### src/rtl/sequence_player_pkg.sv
// Shared Genius game definitions: playback FSM encoding and default timing constants.
package sequence_player_pkg;

  localparam int unsigned GAME_ON_CYCLES  = 25_000_000;
  localparam int unsigned GAME_OFF_CYCLES = 12_500_000;
  localparam int unsigned GAME_N_LEDS     = 4;

  typedef enum logic [2:0] {
    ST_IDLE  = 3'd0,
    ST_FETCH = 3'd1,
    ST_ON    = 3'd2,
    ST_OFF   = 3'd3,
    ST_DONE  = 3'd4
  } seq_state_e;

endpackage

### src/rtl/sequence_player_step_timer.sv
// Loadable down-counter that times the LED on and dark phases.
module sequence_player_step_timer #(
  parameter int unsigned TMR_W = 25
) (
  input  logic             clk,
  input  logic             rst,
  input  logic             load,
  input  logic [TMR_W-1:0] value,
  input  logic             enable,
  output logic             zero_c
);

  logic [TMR_W-1:0] count;

  // Load has priority; counting saturates at zero.
  always_ff @(posedge clk or posedge rst) begin
    if (rst) begin
      count <= '0;
    end else if (load) begin
      count <= value;
    end else if (enable && (count != '0)) begin
      count <= count - TMR_W'(1);
    end
  end

  assign zero_c = (count == '0);

endmodule

### src/rtl/sequence_player.sv
// Plays pattern memory entries 0..level on the colour LEDs, each lit for
// on_len cycles followed by an off_len dark gap, then flags end_FPGA.
module sequence_player
  import sequence_player_pkg::*;
#(
  parameter int unsigned ADDR_W     = 4,
  parameter int unsigned N_LEDS     = GAME_N_LEDS,
  parameter int unsigned ON_CYCLES  = GAME_ON_CYCLES,
  parameter int unsigned OFF_CYCLES = GAME_OFF_CYCLES,
  parameter int unsigned TMR_W      = 25
) (
  input  logic              CLOCK,
  input  logic              reset,
  input  logic              start,
  input  logic              abort,
  input  logic [ADDR_W-1:0] level,
  input  logic [1:0]        speed,
  output logic [ADDR_W-1:0] rom_addr,
  input  logic [N_LEDS-1:0] rom_data,
  output logic [N_LEDS-1:0] leds,
  output logic              busy,
  output logic              end_FPGA
);

  seq_state_e        state, state_n;
  logic [ADDR_W-1:0] addr_n;
  logic [N_LEDS-1:0] leds_n;
  logic              busy_n;
  logic              end_n;
  logic              latch;
  logic [ADDR_W-1:0] level_q;
  logic [1:0]        speed_q;

  logic              tmr_load;
  logic [TMR_W-1:0]  tmr_value;
  logic              tmr_en;
  logic              tmr_zero;

  logic [31:0]       on_raw;
  logic [31:0]       off_raw;
  logic [TMR_W-1:0]  on_last;
  logic [TMR_W-1:0]  off_last;

  // Phase lengths scaled by the latched speed, clamped to at least one cycle.
  always_comb begin
    on_raw   = ON_CYCLES >> speed_q;
    off_raw  = OFF_CYCLES >> speed_q;
    on_last  = (on_raw == 32'd0)  ? '0 : TMR_W'(on_raw - 32'd1);
    off_last = (off_raw == 32'd0) ? '0 : TMR_W'(off_raw - 32'd1);
  end

  sequence_player_step_timer #(
    .TMR_W (TMR_W)
  ) u_step_timer (
    .clk    (CLOCK),
    .rst    (reset),
    .load   (tmr_load),
    .value  (tmr_value),
    .enable (tmr_en),
    .zero_c (tmr_zero)
  );

  // State, registered outputs and the level/speed captured at start.
  always_ff @(posedge CLOCK or posedge reset) begin
    if (reset) begin
      state    <= ST_IDLE;
      rom_addr <= '0;
      leds     <= '0;
      busy     <= 1'b0;
      end_FPGA <= 1'b0;
      level_q  <= '0;
      speed_q  <= '0;
    end else begin
      state    <= state_n;
      rom_addr <= addr_n;
      leds     <= leds_n;
      busy     <= busy_n;
      end_FPGA <= end_n;
      if (latch) begin
        level_q <= level;
        speed_q <= speed;
      end
    end
  end

  // Next-state and next-output logic; abort overrides everything.
  always_comb begin
    state_n   = state;
    addr_n    = rom_addr;
    leds_n    = leds;
    busy_n    = busy;
    end_n     = end_FPGA;
    latch     = 1'b0;
    tmr_load  = 1'b0;
    tmr_value = '0;
    tmr_en    = 1'b0;

    if (abort) begin
      state_n = ST_IDLE;
      addr_n  = '0;
      leds_n  = '0;
      busy_n  = 1'b0;
      end_n   = 1'b0;
    end else begin
      case (state)
        ST_IDLE, ST_DONE: begin
          if (start) begin
            state_n = ST_FETCH;
            addr_n  = '0;
            busy_n  = 1'b1;
            end_n   = 1'b0;
            latch   = 1'b1;
          end
        end
        ST_FETCH: begin
          state_n   = ST_ON;
          leds_n    = rom_data;
          tmr_load  = 1'b1;
          tmr_value = on_last;
        end
        ST_ON: begin
          tmr_en = 1'b1;
          if (tmr_zero) begin
            state_n   = ST_OFF;
            leds_n    = '0;
            tmr_load  = 1'b1;
            tmr_value = off_last;
          end
        end
        ST_OFF: begin
          tmr_en = 1'b1;
          if (tmr_zero) begin
            if (rom_addr == level_q) begin
              state_n = ST_DONE;
              busy_n  = 1'b0;
              end_n   = 1'b1;
            end else begin
              state_n = ST_FETCH;
              addr_n  = rom_addr + ADDR_W'(1);
            end
          end
        end
        default: begin
          state_n = ST_IDLE;
          addr_n  = '0;
          leds_n  = '0;
          busy_n  = 1'b0;
          end_n   = 1'b0;
        end
      endcase
    end
  end

endmodule

### config.mk
export PLATFORM = ihp-sg13g2
export DESIGN_NAME = sequence_player
export DESIGN_NICKNAME = d
export VERILOG_FILES = /design/src/rtl/sequence_player_pkg.sv /design/src/rtl/sequence_player_step_timer.sv /design/src/rtl/sequence_player.sv
export SDC_FILE = /design/constraint.sdc
export NUM_CORES = 1
export LEC_CHECK = 0
export BUFFER_PORTS_ARGS = -buffer_cell sg13g2_buf_2
export CORE_ASPECT_RATIO = 0.9
export CORE_UTILIZATION = 55
export DETAILED_ROUTE_END_ITERATION = 6
export HOLD_SLACK_MARGIN = 0.02
export PLACE_DENSITY_LB_ADDON = 0.12
export SKIP_LAST_GASP = 1
export SLEW_MARGIN = 0
export SYNTH_ARGS = -nofsm -noshare
export SYNTH_HDL_FRONTEND = slang
export SYNTH_SLANG_ARGS = --single-unit
### constraint.sdc
create_clock -name CLOCK -period 2.15 [get_ports CLOCK]
set_clock_uncertainty 0.05 [all_clocks]
set_input_delay 0.215 -clock CLOCK [delete_from_list [all_inputs] [get_ports CLOCK]]
set_output_delay 0.215 -clock CLOCK [all_outputs]
set_load 0.05 [all_outputs]
### Word-level counts from Yosys, hierarchy flattened

Index checks and enable logic that the tools add are counted.

* bits in registers: 44
* input port bits: 14
* output and inout port bits: 10
* word-level logic and storage cells: 80

* $add $sub $neg: 4
* equal/unequal tests: 12
* shift operators: 2
* multiplexer cells: 39
* reductions and logical operators: 15

Operators by type and width (number)
* 25-bit 2-to-1 mux: 6
* 25-bit by 1-bit subtractor with 25-bit output (second input constant): 3
* 32-bit zero test: 2
* 25-bit case mux with 2 select lines: 1
* 24-bit by 2-bit right shift with 32-bit output (first input constant): 1
* 25-bit by 2-bit right shift with 32-bit output (first input constant): 1
* 25-bit zero test: 1
* 25-bit nonzero test: 1
* 4-bit 2-to-1 mux: 6
* 4-bit case mux with 3 select lines: 2
* 1-bit 2-to-1 mux: 15
* 3-bit 2-to-1 mux: 5
* 3-bit inequality test (second input constant): 5
* 3-bit case mux with 4 select lines: 1
* 4-bit AND reduction: 2
* 3-bit by 2-bit == test with 1-bit output (second input constant): 2
* 1-bit case mux with 3 select lines: 2
* 2-bit OR reduction: 3
* 4-bit by 1-bit adder with 4-bit output (second input constant): 1
* 4-bit == test: 1
* 2-bit by 1-bit inequality test with 1-bit output (second input constant): 2
* 3-bit by 1-bit == test with 1-bit output (second input constant): 1
* 3-bit == test (second input constant): 1
* 3-bit zero test: 1
* 6 further kinds: 6

### Depth between registers and ports, before layout

Gate-level depths: netlist of run 1.

* word-level depth: 7
* depth in mapped cells: 9
* mapped depth without buffers: 7

### Modules after synthesis

A second synthesis of run 1 with hierarchy kept.

* cell total of the unflattened synthesis: 323
* area total of the unflattened synthesis: 4887.8 um2

By module, submodules not included
* sequence_player_step_timer: instances 1, cells an instance 181, area each 2799.5 um2, seq. area each 1224.7 um2
* sequence_player: instances 1, cells an instance 142, area each 2088.3 um2, seq. area each 930.8 um2

### Worst setup path before layout of run 1

No wires, ideal clock.

* path kind: register to register
* start point: register u_step_timer.count[2]
* end point: register u_step_timer.count[9]
* setup time: 0.127 ns
* data arrival time: 1.352 ns
* required time: 1.973 ns
* path slack: 0.621 ns
* stages on the path, launching flop included: 10
* buffers on the path: 3
* period minus slack after synthesis: 1.529 ns
* path through: dfrbpq_1 -> nor4_2 -> nand4_1 -> buf_4 -> or4_1 -> and2_1 -> buf_4 -> buf_8 -> a22oi_1 -> nand3_1

* word-level cells in the longest chain between the ends: 5
* elaborated cells on any way between the ends: 13
* those cells by class: add/sub (1); mux (8); reduce/logical (4)

Ends and longest elaborated chain
* from (decl): line sequence_player_step_timer.sv:13 `logic [TMR_W-1:0] count;`
* from (signal assigned): line sequence_player_step_timer.sv:20 `count <= value;`
* from (signal assigned): line sequence_player_step_timer.sv:22 `count <= count - TMR_W'(1);`
* branches (longest 5 deep; another with 25-bit by 1-bit subtractor with 25-bit output)

Several ways; the timed one is not identified. The select of a mux whose other input is x is not followed.
A chain may end at the register's enable or synchronous reset.

### Worst setup path in the final report of run 1

* start point: register u_step_timer.count[16]
* end point: register u_step_timer.count[22]

Same word-level chain as after synthesis.

==> results of run 1 <==
## registers in the layout (all words and copies together) (netlist names)
signal	cells
end_FPGA	1
busy	1
u_step_timer.count	25
state	3
level_q	4
speed_q	2
rom_addr	4
leds	4
## cells in the final DEF, fill, tap and decap left out
| master | synthesis | layout |
|---|---|---|
| nand3b_1 | 2 | 2 |
| a22oi_1 | 16 | 16 |
| buf_4 | 3 | 9 |
| and3_1 | 2 | 2 |
| dfrbpq_1 | 44 | 44 |
| nand2_2 | 1 | 1 |
| or4_1 | 6 | 6 |
| nand3_1 | 16 | 16 |
| or2_1 | 4 | 4 |
| a221oi_1 | 3 | 3 |
| nor2_1 | 34 | 34 |
| nor4_1 | 9 | 9 |
| or3_1 | 3 | 3 |
| buf_2 | 3 | 23 |
| a21o_1 | 7 | 7 |
| inv_2 | 1 | 1 |
| inv_1 | 19 | 23 |
| nor4_2 | 2 | 2 |
| o21ai_1 | 41 | 41 |
| nand2b_1 | 8 | 8 |
| mux2_1 | 9 | 9 |
| and4_1 | 1 | 1 |
| nor3_1 | 10 | 10 |
| a21oi_1 | 15 | 15 |
| nand4_1 | 11 | 11 |
| buf_1 | 11 | 27 |
| xnor2_1 | 5 | 5 |
| xor2_1 | 1 | 1 |
| nand2_1 | 27 | 27 |
| and2_1 | 6 | 6 |
| nor2b_1 | 8 | 8 |
## final cells by class
type                            count  area, sq um  area share [%]
Sequential cell                    44         2156           40.94
Inverter                           20        110.7           2.102
Timing Repair Buffer               50        404.6           7.684
Clock buffer                        9        130.6           2.481
Multi-Input combinational cell    247         2442           46.38
Clock inverter                      4        21.77          0.4135
## worst max path at each step
stage | slack [ps] | from | end
2_1_floorplan | 620 | u_step_timer.count[2] | u_step_timer.count[9]
3_3_place_gp | 380 | u_step_timer.count[12] | u_step_timer.count[22]
3_5_place_dp | 380 | u_step_timer.count[12] | u_step_timer.count[22]
4_1_cts | 350 | u_step_timer.count[12] | u_step_timer.count[9]
5_1_grt | 140 | u_step_timer.count[16] | u_step_timer.count[22]
6_report | 290 | u_step_timer.count[16] | u_step_timer.count[22]
## logic make-up after synthesis
kind of cell / Yosys count / share of synthesized area [%]
compound gates: 82 / 16.67
mux: 9 / 3.345
buf+inv: 38 / 5.835
flops: 44 / 44.15
simple gates: 150 / 28.21
xor+xnor: 6 / 1.784
## power breakdown
part	internal, mW	switching (mW)	total, mW
registers	1.26	0.0838	1.34
clock network	0.159	0.181	0.340
logic	0.116	0.172	0.287
## tightest hold or removal path: stages
cell     delay (ps)
buf_2            60
nand2_1          30
o21ai_1          40
## cells in the mapped netlist (7+ instances only)
library cell,number,share of area (%)
buf_1,11,1.6
nor4_1,9,2.0
a21o_1,7,1.8
nand3_1,16,3.0
nand2b_1,8,1.5
nand2_1,27,4.0
nor2b_1,8,1.5
o21ai_1,41,7.6
inv_1,19,2.1
dfrbpq_1,44,44
mux2_1,9,3.3
nor3_1,10,1.9
a21oi_1,15,2.8
nand4_1,11,2.5
nor2_1,34,5.1
a22oi_1,16,3.6
## layer usage
| metal | part of all wire [%] | GRT usage (%) | vias to the layer above |
|---|---|---|---|
| Metal5 | 0.49 | 0.06578 | - |
| Metal4 | 4.9 | 0 | 9 |
| Metal3 | 47 | 13.74 | 98 |
| Metal2 | 48 | 20.19 | 1172 |
| Metal1 | - | - | 1297 |
## metrics by stage
step	worst slack, ps	power, mW	std cells
after global placement	377.9	1.632	361
after floorplan	620.6	1.549	329
after detailed placement	379.7	1.638	361
after global routing	143.5	2.061	374
final	288.6	1.969	374
after CTS	349.8	1.976	374
==> out/results.ini, run 1 <==
[clock_tree]
htree_num_levels = 3
cts_setup_buffers = 0
clk_pin_slew_ps = 50
ctsResizeCount = 0
cts_tree = built
clockBufferDepth = 2
cts_buffers = 9
holdBufCountCts = 0
cts-root-buf = buf_4
cts.sinks = 44
clk_latency_ps = 230

[critical_path]
cp.depth = 7
cp-end-kind = flop
arrival_ps = 1920
path_common_cell = nand4_1
ff2ff_path_depth = 7
critPathTopFamily = simple AND/OR/NAND/NOR gates
cp_max_fo = 6
cp_slowest_stage_delay_ps = 320
rr_endpoint = u_step_timer.count[22]
start_kind = flop
crit_required_ps = 2210
crit_path_top_delay_cell = nand4_1
r2r_slack_ps = 290
path_buf_inv = 1
crit_path_cell_trace = nor4_2, nand4_1, buf_1, nor2_1, nand2b_1, or4_1, nand4_1
crit_type = reg -> reg
r2r-start = u_step_timer.count[16]

[synthesis]
synth_flop_cell = dfrbpq_1
ys_types = 32
ys_ff_latch = 44
synth_area_sq_mm = 0.004883
synth-seq-area-share_pct = 44.15
syn_inst = 329
synth_nets = 343
yosys_warnings = 1
avgSynthCellArea_sq_um = 14.84

[cells_and_area]
final_area_sq_mm = 0.005265
fin_util_pct = 61.25
drive_gt1_share_pct = 9.626
num-fill-cells = 456
layout.nets = 386
syn_to_final_growth_pct = 7.841
antenna_cells = 0

[routing]
ant_nets = 0
drt-metal2-wl_um = 4575
metal3_length_um = 4521
num_vias = 2576
dr_wl_metal4_um = 476
drc = 0
first_pass_iters = 4
routed_wl_um = 9620
viasPerCell = 6.888
drtIter0Drc = 173
wl_per_cell_um = 25.72

[timing]
worst_pin_slew_ps = 454.4
clock.fmax_mhz = 537.2
rsz0062_at_grt = false
max-slew-margin-rel_pct = 81.88
setup_viol = 0
finalHoldViolations = 0
drv_slew = 0
period_share_pct = 86.57
final.setup.tns_ps = 0
drv_fanout = 0
finalCriticalPeriod_ps = 1861
whs_ps = 86.95

[floorplanning]
fp-row-count = 23
io_pins = 24
n_tap_cell = 0
start_util_pct = 56.80
core_sq_mm = 0.008597
die_x_um = 134.3
dieArea_sq_mm = 0.01671
dieHeight_um = 124.4

[power_and_ir_drop]
ir_drop_uv = 3654
power_density_mw_per_mm2 = 374.0
leakage_nw = 232.1

[grt]
grt_pass1_wl_um = 15760
overflow = 0
antenna_found_initial = 0
grt_pass1_vias = 2575
grt_max_degree = 9
grtUsageTotal_pct = 8.340

[hold_path]
min_path_type = in -> reg
hold_depth = 3
whs_endpoint = leds[0]
min-delay-start = rom_data[0]

[outcome]
status = finished, final reports clean

[placement]
port_buffers = 23
gp_congestion = 0.5451
place_area_sq_mm = 0.005113
dp_hpwl_um = 7364

[run]
maxCapViolCount = 0

Note: power is estimated with default switching activity, not from simulation.
==> inputs of run 2 (changes only) <==
--- a/config.mk
+++ b/config.mk
@@ -5,6 +5,7 @@
 export SDC_FILE = /design/constraint.sdc
 export NUM_CORES = 1
 export LEC_CHECK = 0
+export ABC_AREA = 1
 export BUFFER_PORTS_ARGS = -buffer_cell sg13g2_buf_2
 export CORE_ASPECT_RATIO = 0.9
 export CORE_UTILIZATION = 55
==> run 2 against run 1 <==
Setup slack worse by 82 ps. Core utilization increased by 2.1 points. Synthesized cell count decreased by 4.6%. Flip-flop and latch count unchanged. Count of clock-buffer cells in the layout stayed put. Register-to-register slack got worse by 80 ps. Wire length fell by 19%. Sequential power is 29% higher. Final area is 4.9% lower. Non-clock buffer count shrank 1. Hold slack better by 16 ps. Die area decreased by 5.5%.
==> out/results.ini, run 2 <==
[grt]
grt_pass1_wl_um = 12780
grt_max_degree = 9
overflow = 0
grtUsageTotal_pct = 7.339
grt_pass1_vias = 2141
antenna_found_initial = 0

[critical_path]
r2r-start = u_step_timer.count[0]
crit_path_top_delay_cell = dfrbpq_1
critPathTopFamily = simple AND/OR/NAND/NOR gates
arrival_ps = 2010
start_kind = flop
r2r_slack_ps = 210
rr_endpoint = u_step_timer.count[17]
cp-end-kind = flop
cp_max_fo = 7
crit_path_cell_trace = nor2_2, nand4_1, nor3_2, nand3_1, nor3_2, nand2_1, o21ai_1, inv_2, buf_1, a22oi_1, nand2_1
crit_required_ps = 2210
crit_type = reg -> reg
cp_slowest_stage_delay_ps = 220
path_buf_inv = 2
ff2ff_path_depth = 11

[placement]
dp_hpwl_um = 6012
place_area_sq_mm = 0.004774
place_inst = 348
port_buffers = 23
gp_congestion = 0.4639
dp_slack_ps = 153.8

[cells_and_area]
regMostFlops = u_step_timer.count
num-fill-cells = 427
final_cell_count_no_fill = 371
seqCellArea_sq_mm = 0.002156
drive_gt1_share_pct = 12.94
largest_register_ff_count = 25
syn_to_final_growth_pct = 10.93
final_area_sq_mm = 0.005008
layout_commonest_cell = nand2_1
antenna_cells = 0
layout.nets = 383
final_cell_mix = nand2_1, dfrbpq_1, inv_1, nor2_1, o21ai_1
fin_util_pct = 63.36
multi_input_area_sq_mm = 0.002092

[clock_tree]
cts-root-buf = buf_4
holdBufCountCts = 0
cts.sinks = 44
clk_latency_ps = 230
htree_num_levels = 3
cts_tree = built
cts_buffers = 9
clockBufferDepth = 2
clk_pin_slew_ps = 40

[timing]
drv_fanout = 0
period_share_pct = 90.39
setup_viol = 0
drv_slew = 0
final.setup.tns_ps = 0
whs_ps = 102.7
max-slew-margin-rel_pct = 82.28
finalCriticalPeriod_ps = 1943
rsz0062_at_grt = false
worst_pin_slew_ps = 444.4
clock.fmax_mhz = 514.6
finalHoldViolations = 0
fin_ws_ps = 206.7

[hold_path]
min_path_type = in -> reg
hold_depth = 3
whs_endpoint = leds[2]
min-delay-start = rom_data[2]

[floorplanning]
fp-row-count = 22
start_util_pct = 57.12
core_sq_mm = 0.007904
dieHeight_um = 120.9
io_pins = 24
die_x_um = 130.5
dieArea_sq_mm = 0.01578
n_tap_cell = 0

[synthesis]
synth.most_common_cell = nand2_1
synth.area.top_cells = dfrbpq_1, nand2_1, nor2_1
ys_types = 29
syn_inst = 314
synth_flop_cell = dfrbpq_1
synth_top_area_cell = dfrbpq_1
ys_ff_latch = 44
avgSynthCellArea_sq_um = 14.38
netlist_top_cells_count = nand2_1, dfrbpq_1, nor2_1
synth_area_sq_mm = 0.004514
yosysTopAreaCellShare_pct = 47.75
synth_nets = 328
yosys_warnings = 1
synth-seq-area-share_pct = 47.75

[power_and_ir_drop]
power_density_mw_per_mm2 = 612.2
leakage_nw = 203.8
ir_drop_uv = 14120
finalPower_mw = 3.066

[routing]
drtIter0Drc = 129
wl_per_cell_um = 21.02
ant_nets = 0
viasPerCell = 5.730
first_pass_iters = 6
drc = 0
num_vias = 2126
routed_wl_um = 7800

[run]
maxCapViolCount = 0

[outcome]
status = finished, final reports clean

[run 2: cell types whose count changed in the layout (fill, tap and decap cells not counted), sizes merged, moves of 4 or more]
| cell | change |
|---|---|
| a21o | -5 |
| a22oi | -6 |
| and2 | -4 |
| inv | +17 |
| mux2 | -5 |
| nand2 | +43 |
| nand3 | -7 |
| nand4 | -10 |
| nor4 | -8 |
| o21ai | -14 |
| or4 | -6 |
| xnor2 | +7 |
| xor2 | +4 |
[run 2: layout make-up]
| cell class | count | area share (%) |
|---|---|---|
| Multi-Input combinational cell | 228 | 41.78 |
| Inverter | 37 | 4.167 |
| Clock inverter | 4 | 0.4348 |
| Timing Repair Buffer | 49 | 7.971 |
| Sequential cell | 44 | 43.04 |
| Clock buffer | 9 | 2.609 |
[run 2: logic make-up (layout without fill, tap and decap cells)]
group / Yosys count / after routing / synth area share (%)
xor gates and xnor gates: 17 / 17 / 5.467
and+or+nand+nor: 152 / 152 / 27.49
muxes: 4 / 4 / 1.608
AOI/OAI and AO/OA: 55 / 55 / 11.61
DFF: 44 / 44 / 47.75
buffers and inverters: 42 / 99 / 6.070
[run 2: worst register-to-register path: cells and delay by family, from the launching register on]
kind	cells	stage delay (ps)
buffers and inverters	2	320
AND/OR/NAND/NOR	7	900
AO/OA/AOI/OAI	2	330
flip-flops	1	220
[run 2: what timing repair did]
item,in CTS,in global routing
setup buffers,0,10
resized for setup,0,2
endpoints found under the setup margin,0,5
hold endpoints to repair,0,0
[run 2: layer usage]
metal | wire (um) | share of wire (%) | vias up | global-route usage, %
Metal5 | 0 | 0 | - | 0
Metal4 | 130 | 1.7 | 0 | 0
Metal2 | 4095 | 53 | 929 | 18.34
Metal1 | - | - | 1164 | -
Metal3 | 3574 | 46 | 33 | 11.97
[run 2: worst max path at each step]
| stage | cells past startpoint | start | end |
|---|---|---|---|
| 4_1_cts | 14 | u_step_timer.count[0] | u_step_timer.count[16] |
| 3_5_place_dp | 14 | u_step_timer.count[0] | u_step_timer.count[16] |
| 3_3_place_gp | 14 | u_step_timer.count[0] | u_step_timer.count[16] |
| 5_1_grt | 11 | u_step_timer.count[0] | u_step_timer.count[17] |
| 2_1_floorplan | 12 | u_step_timer.count[1] | rom_addr[0] |
| 6_report | 11 | u_step_timer.count[0] | u_step_timer.count[17] |
[run 2: where the power goes]
part / internal [mW] / total, mW / switching [mW]
clock network: 0.159 / 0.347 / 0.188
registers: 1.56 / 1.73 / 0.167
logic: 0.390 / 0.991 / 0.602
